## src/rtl/i2s_out_scheduler_pkg.sv

```systemverilog
// Shared constants and types for the codec line-out scheduler.
package i2s_out_scheduler_pkg;

    localparam int unsigned SYNTH_WIDTH  = 24;
    localparam int unsigned FRAME_CYCLES = 768;

    typedef logic [SYNTH_WIDTH-1:0] sample_t;

    typedef enum logic [1:0] {
        IDLE  = 2'd0,
        PRIME = 2'd1,
        RUN   = 2'd2,
        DRAIN = 2'd3
    } sched_state_t;

endpackage

```

## src/rtl/i2s_out_scheduler_if.sv

```systemverilog
// Source-side handshake and codec-side sample bus of the line-out scheduler.
interface i2s_out_scheduler_if
#(
    parameter int unsigned NUM_SRC    = 4,
    parameter int unsigned UNDERRUN_W = 16
);
    import i2s_out_scheduler_pkg::*;

    localparam int unsigned IDX_W = $clog2(NUM_SRC);

    logic [NUM_SRC-1:0]                  src_valid_in;
    logic [NUM_SRC-1:0][SYNTH_WIDTH-1:0] src_sample_in;
    logic [NUM_SRC-1:0]                  src_ready_out;
    logic                                codec_valid_out;
    logic [SYNTH_WIDTH-1:0]              codec_sample_out;
    logic                                frame_tick_out;
    logic [IDX_W-1:0]                    grant_out;
    logic [UNDERRUN_W-1:0]               underrun_count_out;

    // Scheduler side
    modport master (
        input  src_valid_in,
        input  src_sample_in,
        output src_ready_out,
        output codec_valid_out,
        output codec_sample_out,
        output frame_tick_out,
        output grant_out,
        output underrun_count_out
    );

    // Producer / transmitter side
    modport slave (
        output src_valid_in,
        output src_sample_in,
        input  src_ready_out,
        input  codec_valid_out,
        input  codec_sample_out,
        input  frame_tick_out,
        input  grant_out,
        input  underrun_count_out
    );

endinterface

```

## src/rtl/i2s_out_scheduler_rr_arbiter.sv

```systemverilog
// Combinational round-robin arbiter: one-hot grant, search starts after ptr_i.
module rr_arbiter
#(
    parameter int unsigned NUM_SRC = 4,
    localparam int unsigned IDX_W  = $clog2(NUM_SRC)
) (
    input  logic [NUM_SRC-1:0] req_i,
    input  logic [IDX_W-1:0]   ptr_i,
    output logic [NUM_SRC-1:0] gnt_c
);

    logic [IDX_W-1:0] idx;
    logic             found;

    always_comb begin : search
        gnt_c = '0;
        idx   = '0;
        found = 1'b0;
        for (int unsigned i = 1; i <= NUM_SRC; i++) begin
            idx = IDX_W'((32'(ptr_i) + i) % NUM_SRC);
            if (!found && req_i[idx]) begin
                gnt_c[idx] = 1'b1;
                found      = 1'b1;
            end
        end
    end

endmodule

```

## src/rtl/i2s_out_scheduler.sv

```systemverilog
// Frame timebase plus per-frame round-robin source selection for the codec
// line-out path, with priming, underrun handling and graceful stop.
module i2s_out_scheduler
#(
    parameter int unsigned NUM_SRC          = 4,
    parameter int unsigned FRAME_CYCLES     = i2s_out_scheduler_pkg::FRAME_CYCLES,
    parameter bit          HOLD_ON_UNDERRUN = 1'b1,
    parameter int unsigned UNDERRUN_W       = 16
) (
    input  logic                  clk_in,
    input  logic                  rst_in,
    input  logic                  enable_in,
    i2s_out_scheduler_if.master   bus
);
    import i2s_out_scheduler_pkg::*;

    localparam int unsigned IDX_W = $clog2(NUM_SRC);
    localparam int unsigned CNT_W = $clog2(FRAME_CYCLES);
    localparam logic [CNT_W-1:0] LAST_CNT = CNT_W'(FRAME_CYCLES - 1);

    sched_state_t          state_q, state_d;
    logic [CNT_W-1:0]      count_q, count_d;
    logic [IDX_W-1:0]      ptr_q, ptr_d;
    logic [IDX_W-1:0]      grant_q, grant_d;
    logic                  tick_q, tick_d;
    logic                  valid_q, valid_d;
    sample_t               sample_q, sample_d;
    logic [UNDERRUN_W-1:0] urun_q, urun_d;

    logic                  arb_en_c;
    logic                  has_win_c;
    logic [NUM_SRC-1:0]    gnt_c;
    logic [NUM_SRC-1:0]    ready_c;
    logic [IDX_W-1:0]      win_idx_c;

    rr_arbiter #(.NUM_SRC(NUM_SRC)) u_arb (
        .req_i (bus.src_valid_in),
        .ptr_i (ptr_q),
        .gnt_c (gnt_c)
    );

    // Grants are only offered on a tick while priming (and enabled) or running.
    always_comb begin : arb_gate
        arb_en_c  = tick_q && (((state_q == PRIME) && enable_in) || (state_q == RUN));
        ready_c   = arb_en_c ? gnt_c : '0;
        has_win_c = |ready_c;
        win_idx_c = '0;
        for (int unsigned i = 0; i < NUM_SRC; i++) begin
            if (ready_c[i]) begin
                win_idx_c = IDX_W'(i);
            end
        end
    end

    always_comb begin : next_state
        state_d  = state_q;
        count_d  = count_q;
        ptr_d    = ptr_q;
        grant_d  = grant_q;
        valid_d  = valid_q;
        sample_d = sample_q;
        urun_d   = urun_q;

        unique case (state_q)
            IDLE: begin
                if (enable_in) begin
                    state_d = PRIME;
                end
            end
            PRIME: begin
                if (!enable_in) begin
                    state_d = IDLE;
                end else if (has_win_c) begin
                    sample_d = bus.src_sample_in[win_idx_c];
                    grant_d  = win_idx_c;
                    ptr_d    = win_idx_c;
                    valid_d  = 1'b1;
                    state_d  = RUN;
                end
            end
            RUN: begin
                if (tick_q) begin
                    if (has_win_c) begin
                        sample_d = bus.src_sample_in[win_idx_c];
                        grant_d  = win_idx_c;
                        ptr_d    = win_idx_c;
                    end else begin
                        if (!HOLD_ON_UNDERRUN) begin
                            sample_d = '0;
                        end
                        if (!(&urun_q)) begin
                            urun_d = urun_q + UNDERRUN_W'(1);
                        end
                    end
                end
                if (!enable_in) begin
                    state_d = DRAIN;
                end
            end
            DRAIN: begin
                if (tick_q) begin
                    state_d  = IDLE;
                    valid_d  = 1'b0;
                    sample_d = '0;
                end
            end
            default: state_d = IDLE;
        endcase

        // Counter is parked at 0 in IDLE and restarts at 0 on leaving it.
        if ((state_q == IDLE) || (state_d == IDLE)) begin
            count_d = '0;
        end else begin
            count_d = (count_q == LAST_CNT) ? '0 : count_q + CNT_W'(1);
        end

        tick_d = (count_d == LAST_CNT) && (state_d != IDLE);
    end

    always_ff @(posedge clk_in or posedge rst_in) begin : regs
        if (rst_in) begin
            state_q  <= IDLE;
            count_q  <= '0;
            ptr_q    <= '0;
            grant_q  <= '0;
            tick_q   <= 1'b0;
            valid_q  <= 1'b0;
            sample_q <= '0;
            urun_q   <= '0;
        end else begin
            state_q  <= state_d;
            count_q  <= count_d;
            ptr_q    <= ptr_d;
            grant_q  <= grant_d;
            tick_q   <= tick_d;
            valid_q  <= valid_d;
            sample_q <= sample_d;
            urun_q   <= urun_d;
        end
    end

    assign bus.src_ready_out      = ready_c;
    assign bus.codec_valid_out    = valid_q;
    assign bus.codec_sample_out   = sample_q;
    assign bus.frame_tick_out     = tick_q;
    assign bus.grant_out          = grant_q;
    assign bus.underrun_count_out = urun_q;

endmodule

```

## src/flat_wrapper.sv

```systemverilog
// flat-port wrapper written by rule: the top's interface ports become plain ports
module i2s_out_scheduler_flat import i2s_out_scheduler_pkg::*;
#(
    parameter int unsigned NUM_SRC          = 4,
    parameter int unsigned FRAME_CYCLES     = i2s_out_scheduler_pkg::FRAME_CYCLES,
    parameter bit          HOLD_ON_UNDERRUN = 1'b1,
    parameter int unsigned UNDERRUN_W       = 16
)
  (clk_in, rst_in, enable_in, bus_src_valid_in, bus_src_sample_in, bus_src_ready_out, bus_codec_valid_out, bus_codec_sample_out, bus_frame_tick_out, bus_grant_out, bus_underrun_count_out);
  i2s_out_scheduler_if #(.NUM_SRC(NUM_SRC), .UNDERRUN_W(UNDERRUN_W)) bus_i ();
  input  logic clk_in;
  input  logic rst_in;
  input  logic enable_in;
  input wire logic [$bits(bus_i.src_valid_in)-1:0] bus_src_valid_in;
  input wire logic [$bits(bus_i.src_sample_in)-1:0] bus_src_sample_in;
  output wire logic [$bits(bus_i.src_ready_out)-1:0] bus_src_ready_out;
  output wire logic [$bits(bus_i.codec_valid_out)-1:0] bus_codec_valid_out;
  output wire logic [$bits(bus_i.codec_sample_out)-1:0] bus_codec_sample_out;
  output wire logic [$bits(bus_i.frame_tick_out)-1:0] bus_frame_tick_out;
  output wire logic [$bits(bus_i.grant_out)-1:0] bus_grant_out;
  output wire logic [$bits(bus_i.underrun_count_out)-1:0] bus_underrun_count_out;
  assign bus_i.src_valid_in = bus_src_valid_in;
  assign bus_i.src_sample_in = bus_src_sample_in;
  assign bus_src_ready_out = bus_i.src_ready_out;
  assign bus_codec_valid_out = bus_i.codec_valid_out;
  assign bus_codec_sample_out = bus_i.codec_sample_out;
  assign bus_frame_tick_out = bus_i.frame_tick_out;
  assign bus_grant_out = bus_i.grant_out;
  assign bus_underrun_count_out = bus_i.underrun_count_out;
  i2s_out_scheduler #(.NUM_SRC(NUM_SRC), .FRAME_CYCLES(FRAME_CYCLES), .HOLD_ON_UNDERRUN(HOLD_ON_UNDERRUN), .UNDERRUN_W(UNDERRUN_W)) u_core (.clk_in(clk_in), .rst_in(rst_in), .enable_in(enable_in), .bus(bus_i));
endmodule
```

## config.mk

```make
export PLATFORM = asap7
export DESIGN_NAME = i2s_out_scheduler_flat
export DESIGN_NICKNAME = d
export VERILOG_FILES = /design/src/rtl/i2s_out_scheduler_pkg.sv /design/src/rtl/i2s_out_scheduler_if.sv /design/src/rtl/i2s_out_scheduler_rr_arbiter.sv /design/src/rtl/i2s_out_scheduler.sv /design/src/flat_wrapper.sv
export SDC_FILE = /design/constraint.sdc
export NUM_CORES = 1
export LEC_CHECK = 0
export ABC_AREA = 0
export BUFFER_PORTS_ARGS = -buffer_cell BUFx4_ASAP7_75t_R
export CORE_UTILIZATION = 50
export CORNER = BC
export DETAILED_ROUTE_END_ITERATION = 16
export PLACE_DENSITY_LB_ADDON = 0.15
export SYNTH_ARGS = -nofsm -noshare
export SYNTH_HDL_FRONTEND = slang
export SYNTH_SLANG_ARGS = --single-unit
```

## constraint.sdc

```tcl
# times in ps, capacitances in fF
create_clock -name clk_in -period 280 [get_ports clk_in]
set_input_delay 28 -clock clk_in [delete_from_list [all_inputs] [get_ports clk_in]]
set_output_delay 28 -clock clk_in [all_outputs]
set_load 10 [all_outputs]
```

## asap7_excerpts/config.mk

```make
# Some lines of asap7/config.mk
# The design's config.mk overrides what is set with ?=.
export DONT_USE_CELLS          = *x1p*_ASAP7* *xp*_ASAP7*
export DONT_USE_CELLS          += SDF* ICG*
export MIN_ROUTING_LAYER       ?= M2
export MIN_CLK_ROUTING_LAYER   ?= M4
export MAX_ROUTING_LAYER       ?= M7
```

## asap7_excerpts/tech.lef

```lef
# Some lines of asap7/lef/asap7_tech_1x_201209.lef
LAYER M2
  TYPE ROUTING ;
  DIRECTION HORIZONTAL ;
  WIDTH 0.018 ;
  PITCH 0.045 0.036 ;
END M2
LAYER M3
  TYPE ROUTING ;
  DIRECTION VERTICAL ;
  PITCH 0.036 ;
  WIDTH 0.018 ;
END M3
LAYER M4
  TYPE ROUTING ;
  DIRECTION HORIZONTAL ;
  PITCH 0.048 ;
  WIDTH 0.024 ;
END M4
LAYER M5
  TYPE ROUTING ;
  DIRECTION VERTICAL ;
  PITCH 0.048 ;
  WIDTH 0.024 ;
END M5
LAYER M6
  TYPE ROUTING ;
  DIRECTION HORIZONTAL ;
  PITCH 0.064 ;
  WIDTH 0.032 ;
END M6
LAYER M7
  TYPE ROUTING ;
  DIRECTION VERTICAL ;
  PITCH 0.064 ;
  WIDTH 0.032 ;
  TYPE ROUTING ;
  DIRECTION VERTICAL ;
END M7
# Some lines of asap7/lef/asap7sc7p5t_28_R_1x_220121a.lef
SITE asap7sc7p5t
  CLASS CORE ;
  SIZE 0.054 BY 0.270 ;
END asap7sc7p5t
```

## asap7_excerpts/setRC.tcl

```tcl
# Some lines of asap7/setRC.tcl
# Resistance in kohm and capacitance in fF, per um of wire. Final timing uses extracted values instead.
set_layer_rc -layer M2 -resistance 4.62311E-02 -capacitance 1.84542E-01
set_layer_rc -layer M3 -resistance 3.63251E-02 -capacitance 1.53955E-01
set_layer_rc -layer M4 -resistance 2.03083E-02 -capacitance 1.89434E-01
set_layer_rc -layer M5 -resistance 1.93005E-02 -capacitance 1.71593E-01
set_layer_rc -layer M6 -resistance 1.18619E-02 -capacitance 1.76146E-01
set_layer_rc -layer M7 -resistance 1.25311E-02 -capacitance 1.47030E-01
set_wire_rc -signal -resistance 3.23151E-02 -capacitance 1.73323E-01
set_wire_rc -clock -resistance 5.13971E-02 -capacitance 1.44549E-01
```

## asap7_excerpts/cells.lib

```liberty
/* An excerpt, not the whole library; the values are those that the flow read. It holds, for a
   selection of cell families, the type with the most total area after synthesis of run 1. It also
   covers part of the worst setup path after layout of run 1. Delay tables are given for some arcs
   of that path. Units and nominal conditions, the same in each file, are given once. Other cells,
   attributes and tables are omitted. */
/* asap7/lib/NLDM/asap7sc7p5t_AO_RVT_FF_nldm_211120.lib.gz */
library (asap7sc7p5t_AO_RVT_FF_nldm_211120) {
  delay_model : table_lookup;
  capacitive_load_unit (1,ff);
  leakage_power_unit : "1pW";
  time_unit : "1ps";
  voltage_unit : "1V";
  nom_temperature : 0;
  nom_voltage : 0.77;
  operating_conditions (PVT_0P77V_0C) {
    process : 1;
    temperature : 0;
    voltage : 0.77;
  }
  lu_table_template (delay_template_7x7_x1) {
    variable_1 : input_net_transition;
    variable_2 : total_output_net_capacitance;
  }
  cell (AO21x1_ASAP7_75t_R) {
    area : 0.08748;
    pin (Y) {
      direction : output;
      function : "(A1 * A2) + (B)";
      max_capacitance : 46.08;
      timing () {
        related_pin : "A2";
        timing_sense : positive_unate;
        timing_type : combinational;
        cell_fall (delay_template_7x7_x1) {
          index_1 ("5, 10, 20, 40, 80, 160, 320");
          index_2 ("0.72, 1.44, 2.88, 5.76, 11.52, 23.04, 46.08");
          values ( \
            "13.5205, 15.6911, 19.4653, 26.3651, 39.7711, 66.3741, 119.53", \
            "14.8948, 17.0571, 20.8193, 27.7271, 41.1169, 67.7302, 120.902", \
            "17.4909, 19.6835, 23.4778, 30.3877, 43.7983, 70.4115, 123.585", \
            "21.1703, 23.4258, 27.2584, 34.3194, 47.8001, 74.4034, 127.569", \
            "26.5069, 28.8672, 32.8303, 39.9146, 53.4545, 80.2446, 133.423", \
            "34.1768, 36.7735, 40.9373, 48.097, 61.5962, 88.3598, 141.811", \
            "45.7735, 48.6897, 53.2838, 60.7222, 74.4077, 100.927, 154.238" \
          );
        }
      }
    }
    pin (A1) {
      direction : input;
      capacitance : 0.620008;
    }
    pin (A2) {
      direction : input;
      capacitance : 0.634173;
    }
    pin (B) {
      direction : input;
      capacitance : 0.634463;
    }
  }
  cell (AO221x1_ASAP7_75t_R) {
    area : 0.1458;
    leakage_power () {
      value : 77.6341;
    }
    pin (Y) {
      direction : output;
      function : "(A1 * A2) + (B1 * B2) + (C)";
      max_capacitance : 46.08;
    }
    pin (A1) {
      direction : input;
      capacitance : 0.524398;
    }
    pin (A2) {
      direction : input;
      capacitance : 0.490212;
    }
    pin (B1) {
      direction : input;
      capacitance : 0.570435;
    }
    pin (B2) {
      direction : input;
      capacitance : 0.537586;
    }
    pin (C) {
      direction : input;
      capacitance : 0.534412;
    }
  }
}
/* asap7/lib/NLDM/asap7sc7p5t_OA_RVT_FF_nldm_211120.lib.gz */
library (asap7sc7p5t_OA_RVT_FF_nldm_211120) {
  cell (OA21x2_ASAP7_75t_R) {
    area : 0.10206;
    leakage_power () {
      value : 118.393;
    }
    pin (Y) {
      direction : output;
      function : "(A1 * B) + (A2 * B)";
      max_capacitance : 92.16;
    }
    pin (A1) {
      direction : input;
      capacitance : 0.618357;
    }
    pin (A2) {
      direction : input;
      capacitance : 0.64849;
    }
    pin (B) {
      direction : input;
      capacitance : 0.636321;
    }
  }
}
/* asap7/lib/NLDM/asap7sc7p5t_SIMPLE_RVT_FF_nldm_211120.lib.gz */
library (asap7sc7p5t_SIMPLE_RVT_FF_nldm_250407) {
  cell (AND2x2_ASAP7_75t_R) {
    area : 0.08748;
    cell_leakage_power : 91.3895;
    leakage_power () {
      value : 91.3895;
    }
    pin (Y) {
      direction : output;
      function : "(A * B)";
      max_capacitance : 92.16;
    }
    pin (A) {
      direction : input;
      capacitance : 0.565527;
    }
    pin (B) {
      direction : input;
      capacitance : 0.577011;
    }
  }
}
/* asap7/lib/NLDM/asap7sc7p5t_SEQ_RVT_FF_nldm_220123.lib */
library (asap7sc7p5t_SEQ_RVT_FF_nldm_220123) {
  lu_table_template (delay_template_7x7) {
    variable_1 : input_net_transition;
    variable_2 : total_output_net_capacitance;
  }
  cell (DFFASRHQNx1_ASAP7_75t_R) {
    area : 0.37908;
    leakage_power () {
      value : 190.671;
    }
    pin (QN) {
      direction : output;
      function : "IQN";
      max_capacitance : 46.08;
      timing () {
        related_pin : "CLK";
        timing_sense : non_unate;
        timing_type : rising_edge;
        cell_fall (delay_template_7x7) {
          index_1 ("5, 10, 20, 40, 80, 160, 320");
          index_2 ("0.72, 1.44, 2.88, 5.76, 11.52, 23.04, 46.08");
          values ( \
            "36.5224, 40.4407, 46.7566, 56.3899, 71.9257, 99.6584, 153.253", \
            "38.0546, 41.9779, 48.2945, 57.9249, 73.4601, 101.169, 154.744", \
            "40.8568, 44.7739, 51.0991, 60.73, 76.2625, 103.966, 157.508", \
            "45.0069, 48.9207, 55.2367, 64.8754, 80.4174, 108.155, 161.747", \
            "50.5199, 54.4289, 60.7485, 70.3828, 85.9414, 113.695, 167.257", \
            "57.7569, 61.6462, 67.9493, 77.5765, 93.1119, 120.851, 174.49", \
            "66.8251, 70.6945, 76.9778, 86.5942, 102.135, 129.85, 183.41" \
          );
        }
      }
    }
    pin (CLK) {
      direction : input;
      capacitance : 0.503152;
    }
    pin (D) {
      direction : input;
      capacitance : 0.623429;
    }
    pin (RESETN) {
      direction : input;
      capacitance : 0.802909;
    }
    pin (SETN) {
      direction : input;
      capacitance : 1.16446;
    }
    ff (IQN,IQNN) {
      clear : "!SETN";
      clocked_on : "CLK";
      next_state : "!D";
      preset : "!RESETN";
    }
  }
}
```

; After elaboration in Yosys (flattened, before gate mapping)
; Cells that the tools add are included.
[totals]
mem_bits_ro = 0
latchBits = 0
ramBits = 0
mem_count = 0
register_bits = 58
wordCells = 118
[classes]
eq_ne = 9
reduce_logical = 27
n_mux = 54
n_bitwise = 5
magnitude_cmp = 9
addsub = 6
shifts = 0
div = 0
n_mul = 0
[op_table]
columns = operator, count
row1 = 24-bit two-way mux, 5
row2 = 24-bit case mux with 3 select lines, 1
row3 = 24-bit binary-select mux with 2-bit select, 1
row4 = 2-bit two-way mux, 13
row5 = 10-bit equality test (second input constant), 2
row6 = 10-bit two-way mux, 2
row7 = 4-bit two-way mux, 5
row8 = 16-bit by 1-bit adder with 16-bit output (second input constant), 1
row9 = 16-bit AND reduction, 1
row10 = 2-bit by 3-bit less-than comparator with 1-bit output (second input constant), 5
row11 = 1-bit two-way mux, 15
row12 = 4-bit OR, 3
row13 = 4-bit AND reduction, 3
row14 = 10-bit by 1-bit adder with 10-bit output (second input constant), 1
row15 = 1-bit logical AND, 10
row16 = 1-bit binary-select mux with 2-bit select, 4
row17 = 1-bit demux with 2-bit select, 4
row18 = 2-bit by 1-bit >= comparator with 1-bit output (second input constant), 4
row19 = 2-bit case mux with 2 select lines, 2
row20 = 2-bit case mux with 4 select lines, 1
row21 = 2-bit by 1-bit inequality test with 1-bit output (second input constant), 3
row22 = 2-bit nonzero test, 3
row23 = 2-bit by 1-bit adder with 2-bit output (second input constant), 2
row24 = 2-bit adder (second input constant), 2
row25 = other kinds (11), 17

; Logic depth before layout (Yosys ltp)
; Gate-level depths: netlist of run 1.
[depth]
ltp_word = 23
ltp_mapped = 8

; By module
; A second synthesis of run 1 with hierarchy kept.
[hier_totals]
cells_unflattened = 399
area_unflattened_um2 = 52.998
[by_module_without_submodules]
columns = module, area_per_inst_um2, instances, cells_per_inst
row1 = i2s_out_scheduler, 50.943, 1, 380
row2 = rr_arbiter, 2.056, 1, 19

; Least setup slack after synthesis of run 1
; Ideal clock, no wire load.
[synth_timing]
path_kind = reg2reg
startpoint = register, netlist name u_core.bus.grant_out[0]
endpoint = register u_core.sample_q[0] (netlist: u_core.bus.codec_sample_out[0])
t_required_ps = 265.0
arrival_time_ps = 233.6
path_buffers = 1
setup_slack_ps = 31.4
stages_incl_launch_ff = 8
setup_ps = 15.0
synth_period_minus_slack_ps = 248.6
cell_sequence = DFFASRHQNx1 INVx1 OA21x2 OA211x2 OA31x2 BUFx2 OR2x2 AO32x1
[synth_rtl]
columns = item, line_no
row1 = to (signal assigned), i2s_out_scheduler.sv:137  ; sample_q <= sample_d;
row2 = to (decl), i2s_out_scheduler.sv:27  ; sample_t sample_q, sample_d;

; The excerpt's cells in the synthesized netlist of run 1
[synth_cell_usage]
columns = cell_type, count, area_um2
row1 = DFFASRHQNx1, 56, 21.228
row2 = AO221x1, 25, 3.645
row3 = OA21x2, 31, 3.164
row4 = AND2x2, 34, 2.974
row5 = AO21x1, 5, 0.437
row6 = types not in the excerpt (27), 214, 19.187
row7 = total, 365, 50.636

; Worst setup path after layout of run 1, arc by arc
; With extracted wires. A load is pins plus wire; the timer also models wire resistance, so a delay can differ from the table's value at that load.
[layout_path_start]
path_kind = reg2out
launch_clk_at_ps = 45.2
[layout_path_arcs]
columns = cell_type, pins, edge_in_out, input_wire_delay_ps, input_transition_ps, load_fF, arc_delay_ps
row1 = DFFASRHQNx1, CLK->QN, rise->fall, 0.0, 40.6, 6.29, 65.8
row2 = AO21x1, A1->Y, fall->fall, 1.3, 45.1, 0.70, 23.5
row3 = AO21x1, A2->Y, fall->fall, 0.1, 7.9, 1.20, 15.7
row4 = AOI21x1, A2->Y, fall->rise, 0.1, 9.5, 4.54, 18.2
row5 = NAND2x1, A->Y, rise->fall, 0.6, 33.2, 1.74, 11.5
row6 = BUFx3, A->Y, fall->fall, 0.1, 15.6, 8.19, 21.5
row7 = INVx1, A->Y, fall->rise, 0.9, 18.0, 0.79, 8.5
row8 = BUFx4, A->Y, rise->rise, 0.1, 9.8, 10.40, 25.0
[layout_path_end]
arrival_time_ps = 239.7
t_required_ps = 252.0
setup_slack_ps = 12.3

==> results.yml, run 1 <==
routing:
  dr.pass1.iters: 4
  ant_nets: 0
  drc_errors: 0
  drt_iter0_drc: 123
  wire_per_inst_um: 2.02
  post_drt_via_cell_ratio: 6.78
  vias: 4391
  wl_mm: 1.31
timing:
  hold_viol_final: 0
  slew_headroom: 0.514
  worst_pin_slew_ps: 155
  fmax_ghz: 3.73
  skew_ps: 6.38
  layout_min_cycle_time_ps: 268
  finalCritPeriodShare: 0.956
  layout_setup_ws_ps: 12.3
  rsz0062_at_grt: "no"
  setup_viol: 0
  fin_setup_tns_ps: 0
  maxSlewViolCount: 0
floorplanning:
  initial_core_util: 0.521
  ios: 151
  rows: 36
  die_w_um: 12.1
  design.die.area_um2: 146
  core_um2: 97.1
  die_h_um: 12.1
cells_and_area:
  final_layout_size_suffix_gt1_frac: 0.505
  layout.nets: 678
  syn2layout_area_growth_pct: 41.2
  fin_area_um2: 71.5
  final_common_cell: "BUFx4"
  antenna_cells: 0
  mostFrequentLayoutCells: "BUFx4 (150), DFFASRHQNx1 (56), TIEHIx1 (56)"
  fin_util: 0.736
worst_setup_path:
  end_kind: "primary output"
  crit_path_max_fanout: 10
  worstSetupPathType: "reg2out"
  start_kind: "flop"
  critical_path_arrival_ps: 240
  r2r_slack_ps: 18
  worstPathRequired_ps: 252
  r2r-start: "u_core.state_q[0]"
  r2r-end: "u_core.bus.codec_sample_out[13]"
  worstRegToRegCells: 7
global_route:
  gr-total-overflow: 0
  grt_pass1_vias: 4313
  grt_usage: 0.109
  grt_pass1_wl_mm: 2.06
  use_m2: 0.220
  grt-busiest-layer: "M2"
  use_m3: 0.215
  gr-usage-m4: 0.0367
  grt_max_degree: 57
synth:
  synthCells: 365
  ys_ff_latch: 56
  synthArstFlopShare: 1.00
  synth_cell_types: 32
  avgSynthCellArea_um2: 0.139
  ys.flop_type: "DFFASRHQNx1"
  syn_area_um2: 50.6
  synth-seq-area-share: 0.419
  yosys_warnings: 1
clocking:
  clockRootBuffer: "BUFx2"
  ctsResizeCount: 0
  clk_latency_ps: 47
  clock_path_buffers: 2
  clk_pin_slew_worst_paths_ps: 41
  numCtsBuffers: 5
  htreeDepth: 2
  cts_tree: "built"
  clock-sinks: 56
job:
  maxCapViolCount: 0
worst_hold_path:
  hold_start: "enable_in"
  worstHoldPathType: "in2reg"
  holdPathEnd: "u_core.state_q[0]"
  worstHoldPathCells: 3
outcome:
  status: "complete, no violations"
placed_design:
  dp.final_hpwl_mm: 1.01
  pre_cts_ws_ps: 26.0
  place_congestion: 0.548
  portBuffers: 150
  dpl_cell_area_um2: 69.8
pwr:
  p_leak_nw: 43.0
  p_comb_frac: 0.239
  sw_frac_of_total: 0.359
  p_seq_frac: 0.425
  clock_power_share: 0.335
  p_sw_uw: 155
  intPower_uw: 276
  vdd_drop_max_v: 0.00274
  total_power_uw: 431
  power-per-cell-area_nw_per_um2: 6030
-- flip-flops by register name (all words and copies together) (netlist names) --
name                           count
u_core.bus.underrun_count_out     16
u_core.bus.grant_out               2
u_core.state_q                     2
u_core.bus.codec_sample_out       24
u_core.bus.frame_tick_out          1
u_core.bus.codec_valid_out         1
u_core.count_q                    10
-- metrics by stage --
stage / instances / hold slack (ps)
after CTS: 642 / 5.99
after global placement: 630 / 39.1
after detailed placement: 630 / 39.8
after floorplan: 420 / 28.2
final: 648 / 7.69
after global routing: 648 / 5.57
-- worst max path at each step --
stage	startpoint	end	slack (ps)	depth (start not counted)
2_1_floorplan	u_core.bus.grant_out[0]	u_core.bus.codec_sample_out[0]	31	7
3_3_place_gp	u_core.state_q[1]	u_core.bus.codec_sample_out[11]	30	6
6_report	u_core.bus.grant_out[0]	bus_src_ready_out[1]	12	7
5_1_grt	u_core.bus.grant_out[0]	bus_src_ready_out[1]	5	7
4_1_cts	u_core.state_q[0]	bus_src_ready_out[1]	4	7
3_5_place_dp	u_core.state_q[1]	u_core.bus.codec_sample_out[11]	26	6
-- Yosys cell counts, types with 2 or more instances --
library cell / number / area, um2
DFFASRHQNx1: 56 / 21.2
INVx1: 54 / 2.36
AND2x2: 34 / 2.97
OR2x2: 32 / 2.80
OA21x2: 31 / 3.16
AO221x1: 25 / 3.65
AO32x1: 25 / 2.92
BUFx2: 17 / 1.24
AND3x1: 10 / 0.875
XNOR2x2: 10 / 1.60
NAND2x1: 9 / 0.787
OAI21x1: 8 / 0.933
OR3x1: 8 / 0.700
OR5x1: 8 / 0.933
NOR2x1: 7 / 0.612
AO21x1: 5 / 0.437
AOI21x1: 3 / 0.350
NOR3x1: 3 / 0.481
OA211x2: 3 / 0.350
OR4x1: 3 / 0.306
BUFx3: 2 / 0.175
XNOR2x1: 2 / 0.350
-- what timing repair did --
item / CTS / global route
pin swaps: 0 / 1
endpoints found under the hold margin: 1 / 0
setup buffers: 3 / 6
setup endpoints to repair: 1 / 1
hold buffers: 1 / 0
-- cell families after synthesis --
kind of cell | count (synthesis) | synth area share
compound gates | 104 | 0.248
simple gates | 117 | 0.215
xor+xnor | 13 | 0.0418
buf+inv | 74 | 0.0757
other cells | 1 | 0.000864
flops | 56 | 0.419
-- per-layer routing --
metal / part of all wire / vias up / routed length [um]
M7: 0 / - / 0
M5: 0.095 / 0 / 124
M1: - / 1648 / -
M4: 0.12 / 94 / 156
M6: 0 / 0 / 0
M3: 0.47 / 358 / 614
M2: 0.31 / 2291 / 411
-- power by group through the flow --
stage / clock network (mW) / registers (mW) / logic, mW
final: 0.145 / 0.183 / 0.103
after CTS: 0.146 / 0.183 / 0.102
after global routing: 0.152 / 0.184 / 0.107
after floorplan: 0 / 0.189 / 0.0424
after detailed placement: 0 / 0.189 / 0.102
after global placement: 0 / 0.189 / 0.101
-- worst max-delay path, stage by stage, from the launching register on --
cell	delay, ps
DFFASRHQNx1	66
AO21x1	24
AO21x1	16
AOI21x1	18
NAND2x1	12
BUFx3	21
INVx1	9
BUFx4	25
-- area by class of cell --
class                           instances  area, um2
Tap cell                               72       2.10
Multi-Input combinational cell        234       25.5
Clock inverter                          3      0.510
Timing Repair Buffer                  167       16.9
Tie cell                               56       2.45
Sequential cell                        56       21.2
Fill cell                             551       25.6
Inverter                               55       2.42
Clock buffer                            5      0.365
(Power assumes the default switching activity.)
==> run 2: changes to the inputs <==
ABC_AREA = 1   (was 0)
==> run 2 against run 1 <==
The flow now finishes with violations (setup timing). Sequential cell count did not move. Via count rose by 37%. Die area rose by 30%. Count of clock-buffer cells in the layout did not move. First-iteration DRC count rose by 3.3%. Total power rose by 5.6%. Synthesized cell count rose by 57%. Cell count rose by 50%. Setup slack got worse by 43 ps. Critical endpoint is now bus_src_ready_out[3]. Highest routed layer unchanged.
==> results.yml, run 2 <==
timing:
  holdWs_ps: 6.71
  finalCritPeriodShare: 1.11
  maxSlewViolCount: 0
  layout_setup_ws_ps: -31.2
  skew_ps: 3.30
  layout_min_cycle_time_ps: 311
  setup_viol: 57
  rsz0062_at_grt: "yes"
  hold_viol_final: 0
  slew_headroom: 0.535
  fin_setup_tns_ps: -1432
  worst_pin_slew_ps: 149
  fmax_ghz: 3.21
clocking:
  htreeDepth: 2
  cts_tree: "built"
  clock-sinks: 56
  numCtsBuffers: 5
  clock_path_buffers: 2
  clk_pin_slew_worst_paths_ps: 25
  clockRootBuffer: "BUFx4"
  clk_latency_ps: 47
cells_and_area:
  layout.nets: 987
  register_area_um2: 21.2
  fin_util: 0.752
  largest_reg_flops: 24
  syn2layout_area_growth_pct: 47.4
  fin_area_um2: 102
  multi_input_area_um2: 41.4
  fill_cells: 721
  antenna_cells: 0
  final_common_cell: "BUFx4"
  mostFrequentLayoutCells: "BUFx4 (151), INVx1 (124), BUFx3 (71)"
  final_layout_size_suffix_gt1_frac: 0.408
  final_cells: 971
floorplanning:
  design.die.area_um2: 190
  die_w_um: 13.8
  rows: 43
  core_um2: 136
  initial_core_util: 0.510
  die_h_um: 13.8
  ios: 151
global_route:
  grt_max_degree: 57
  gr-total-overflow: 0
  grt_pass1_vias: 5902
  grt_pass1_wl_mm: 2.76
  grt_usage: 0.111
routing:
  wire_per_inst_um: 1.74
  drt_iter0_drc: 127
  drc_errors: 0
  wl_m3_um: 882
  wirelength_m2_um: 552
  post_drt_via_cell_ratio: 6.17
  ant_nets: 0
  wl_m4_um: 150
  dr.pass1.iters: 4
  vias: 5995
  wl_mm: 1.69
outcome:
  violations: "setup timing"
  status: "finished with violations"
placed_design:
  pre_cts_ws_ps: -25.6
  place_congestion: 0.586
  dpl_cell_area_um2: 94.6
  dp.final_hpwl_mm: 1.30
  place_inst: 912
  portBuffers: 150
synth:
  yosysMostFrequentCell: "INVx1"
  avgSynthCellArea_um2: 0.121
  syn_area_um2: 69.4
  synthCells: 573
  ys_top_cells_by_count: "INVx1 (125), NAND2x1 (74), DFFASRHQNx1 (56), AO21x1 (54), AOI21x1 (37)"
  synth_cell_types: 27
  yosys.area.top_type_share: 0.306
  yosys_warnings: 1
  netlist_top_cells_area: "DFFASRHQNx1 (31%), NAND2x1 (9.3%), INVx1 (7.9%)"
  ys_ff_latch: 56
  synth_top_area_cell: "DFFASRHQNx1"
  ys.flop_type: "DFFASRHQNx1"
  synthArstFlopShare: 1.00
  synth-seq-area-share: 0.306
worst_setup_path:
  worstPathRequired_ps: 252
  end_kind: "primary output"
  start_kind: "flop"
  worstSetupPathType: "reg2out"
  crit_path_max_fanout: 7
  critical_path_arrival_ps: 283
job:
  maxCapViolCount: 0
pwr:
  power-per-cell-area_nw_per_um2: 4450
  total_power_uw: 455
  vdd_drop_max_v: 0.00281
  p_leak_nw: 69.0
worst_hold_path:
  worstHoldPathType: "in2reg"
[run 2: worst max-delay path, stage by stage (launching register included)]
cell         delay, ps
DFFASRHQNx1         52
BUFx6f              21
XOR2x2              26
OAI21x1             11
NAND2x2             14
NOR2x2              16
BUFx6f              18
NAND3x2             10
NAND2x1              8
NOR2x1              12
BUFx3               16
NOR2x2               7
BUFx6f              19
[run 2: worst paths after layout]
path                                                start                          endpoint  slack, ps  cells after the start
hold / removal                                  enable_in                 u_core.state_q[0]          7                      3
hold reg to reg            u_core.bus.codec_sample_out[7]    u_core.bus.codec_sample_out[7]         49                      3
min in group asynchronous                          rst_in        u_core.bus.codec_valid_out         10                      3
setup reg to reg                  u_core.bus.grant_out[0]  u_core.bus.underrun_count_out[7]        -31                     17
max in group asynchronous                          rst_in    u_core.bus.codec_sample_out[7]        228                      3
setup / recovery                  u_core.bus.grant_out[0]              bus_src_ready_out[3]        -31                     12
[run 2: routing by layer]
metal / part of all wire / vias up / GRT usage
M7: 0 / - / 0
M6: 0 / 0 / 0
M5: 0.061 / 0 / 0.0437
M4: 0.089 / 113 / 0.0269
M3: 0.52 / 381 / 0.240
M2: 0.33 / 3140 / 0.228
M1: - / 2361 / -
[run 2: report_power, final]
| part | switching, mW | internal [mW] | total, mW |
|---|---|---|---|
| registers | 0 | 0.171 | 0.171 |
| logic | 0.0489 | 0.0697 | 0.119 |
| clock network | 0.112 | 0.0536 | 0.165 |
| total | 0.161 | 0.295 | 0.455 |
[run 2: area by class of cell]
cell class              count  share of cell area
multi-input cells         363               0.405
repair buffers            274               0.273
flip-flops and latches     56               0.208
inverters                 128              0.0559
well taps                  86              0.0245
tie cells                  56              0.0239
clock inverters             3             0.00527
clock buffers               5             0.00499
[run 2: cells by family (layout without fill, tap and decap cells)]
kind of cell | after synthesis | count (layout) | synth area share
AO/OA/AOI/OAI | 154 | 155 | 0.241
buffers and inverters | 154 | 410 | 0.118
other | 1 | 56 | 0.000631
AND/OR/NAND/NOR | 190 | 190 | 0.293
XOR/XNOR | 18 | 18 | 0.0416
flip-flops | 56 | 56 | 0.306
[run 2: timing repair]
| item | 4_1_cts | 5_1_grt |
|---|---|---|
| endpoints found under the hold margin | 24 | 0 |
| setup endpoints to repair | 55 | 57 |
| hold buffers | 24 | 0 |
| setup buffers | 11 | 10 |
| pin swaps | 10 | 19 |
| gates resized for setup | 42 | 10 |
| cloned | 6 | 0 |
==> run 3: changes to the inputs <==
CELL_PAD_IN_SITES_DETAIL_PLACEMENT = 1   (was not set)
CELL_PAD_IN_SITES_GLOBAL_PLACEMENT = 2   (was not set)
CORE_UTILIZATION = 33   (was 50)
==> run 3 against run 2 <==
The flow still finishes with violations (setup timing). Setup slack improved by 0.13 ps. Critical path depth unchanged. Worst hold slack got worse by 2.3 ps. Cell count increased by 1.2%. Sequential power about the same. First-iteration DRC count decreased by 57%. Clock skew decreased by 0.33 ps. Core utilization decreased by 26 points. Combinational power about the same. Sequential cell count unchanged. Critical endpoint unchanged. Largest cell class unchanged.
==> results.yml, run 3 (synthesized netlist as in run 2, its figures left out) <==
worst_hold_path:
  worstHoldPathType: "in2async"
cells_and_area:
  final_common_cell: "BUFx4"
  mostFrequentLayoutCells: "BUFx4 (151), INVx1 (121), BUFx3 (66)"
  fill_cells: 1513
  syn2layout_area_growth_pct: 47.4
  multi_input_area_um2: 41.4
  antenna_cells: 0
  largest_reg_flops: 24
  layout.nets: 979
  register_area_um2: 21.2
  final_layout_size_suffix_gt1_frac: 0.408
clocking:
  htreeDepth: 2
  clock-sinks: 56
  clk_pin_slew_worst_paths_ps: 23
  clock_path_buffers: 2
  clk_latency_ps: 45
  numCtsBuffers: 5
  clockRootBuffer: "BUFx4"
  cts_tree: "built"
routing:
  wl_m3_um: 999
  wirelength_m2_um: 688
  dr.pass1.iters: 3
  post_drt_via_cell_ratio: 5.85
  wire_per_inst_um: 1.95
  ant_nets: 0
  wl_mm: 1.92
  drt_iter0_drc: 54
  vias: 5752
  drc_errors: 0
  wl_m4_um: 133
timing:
  slew_headroom: 0.580
  hold_viol_final: 0
  layout_setup_ws_ps: -31.1
  fmax_ghz: 3.21
  maxSlewViolCount: 0
  holdWs_ps: 4.44
  finalCritPeriodShare: 1.11
  rsz0062_at_grt: "yes"
  layout_min_cycle_time_ps: 311
  skew_ps: 2.97
  worst_pin_slew_ps: 135
  setup_viol: 57
placed_design:
  dp.final_hpwl_mm: 1.49
  place_congestion: 0.560
  portBuffers: 150
floorplanning:
  initial_core_util: 0.335
  die_h_um: 16.5
  design.die.area_um2: 272
  ios: 151
  rows: 53
  die_w_um: 16.5
  core_um2: 207
outcome:
  violations: "setup timing"
  status: "finished with violations"
global_route:
  grt_max_degree: 37
  grt_usage: 0.0872
  gr-total-overflow: 0
  grt_pass1_wl_mm: 3.01
  grt_pass1_vias: 6235
pwr:
  sw_frac_of_total: 0.320
  total_power_uw: 461
  vdd_drop_max_v: 0.00322
  clock_power_share: 0.373
  p_comb_frac: 0.255
  intPower_uw: 314
  power-per-cell-area_nw_per_um2: 4510
  p_sw_uw: 147
  p_seq_frac: 0.371
  p_leak_nw: 69.3
worst_setup_path:
  worstSetupPathType: "reg2out"
  start_kind: "flop"
  end_kind: "primary output"
  worstPathRequired_ps: 252
  crit_path_max_fanout: 7
  critical_path_arrival_ps: 283
job:
  maxCapViolCount: 0
run 3: changes by cell type in the layout (fill, tap and decap cells not counted), sizes merged:
cell,change
CKINVDC,-1
BUF,-5
INV,-1
AOI21,-1
run 3: routing by layer:
layer | vias up | share of wire | global-route usage
M1 | 2340 | - | -
M2 | 3066 | 0.36 | 0.182
M3 | 251 | 0.52 | 0.196
M4 | 95 | 0.069 | 0.0211
M5 | 0 | 0.050 | 0.0214
M6 | 0 | 0 | 0
M7 | - | 0 | 0
run 3: final timing paths:
kind / cells past startpoint / endpoint / start / slack, ps
worst min-delay path: 2 / u_core.bus.underrun_count_out[15] / rst_in / 4
worst max-delay path: 12 / bus_src_ready_out[3] / u_core.bus.grant_out[0] / -31
min in group clk_in: 3 / u_core.state_q[0] / enable_in / 9
max in group asynchronous: 3 / u_core.bus.codec_sample_out[23] / rst_in / 205
worst min register to register: 3 / u_core.bus.codec_sample_out[7] / u_core.bus.codec_sample_out[7] / 49
worst max register to register: 17 / u_core.bus.underrun_count_out[13] / u_core.bus.grant_out[0] / -30
run 3: through the flow:
stage / setup TNS [ps] / setup slack [ps] / cell area [um2] / util / instances
final: -1469 / -31.1 / 102 / 0.494 / 983
after detailed placement: -986 / -26.8 / 94.4 / 0.456 / 925
after global routing: -2089 / -42.3 / 102 / 0.494 / 983
after CTS: -1382 / -30.9 / 102 / 0.491 / 981
after floorplan: -1457 / -57.8 / 72.0 / - / 628
after global placement: -749 / -19.7 / 94.4 / 0.456 / 925
run 3: worst max-delay path, stage by stage, from the launching register on:
cell	delay, ps
DFFASRHQNx1	52
BUFx6f	21
XOR2x2	26
OAI21x1	11
NAND2x2	14
NOR2x1	13
BUFx3	18
AOI21x1	13
NAND2x1	10
NOR2x1	12
BUFx3	15
NOR2x1	8
BUFx6f	19
run 3: final cells by class:
class                      instances  share of cell area
tie                               56              0.0239
timing repair buffer             267               0.268
tap                              106              0.0302
inverter                         128              0.0565
sequential                        56               0.208
clock buffer                       7             0.00798
multi-input combinational        362               0.405
clock inverter                     1            0.000713
run 3: what timing repair did:
item,4_1_cts,5_1_grt
setup endpoints to repair,56,58
hold buffers,24,0
setup buffers,18,2
resized for setup,55,7
hold endpoints to repair,24,0
gates cloned,6,0
pin swaps,15,7
run 3: power by group through the flow:
stage               sequential, mW  clock, mW  combinational, mW
finish                       0.171      0.172              0.118
detailed placement           0.177          0              0.104
global route                 0.171      0.184              0.123
CTS                          0.171      0.177              0.118
floorplan                    0.177          0             0.0386
global placement             0.177          0              0.103
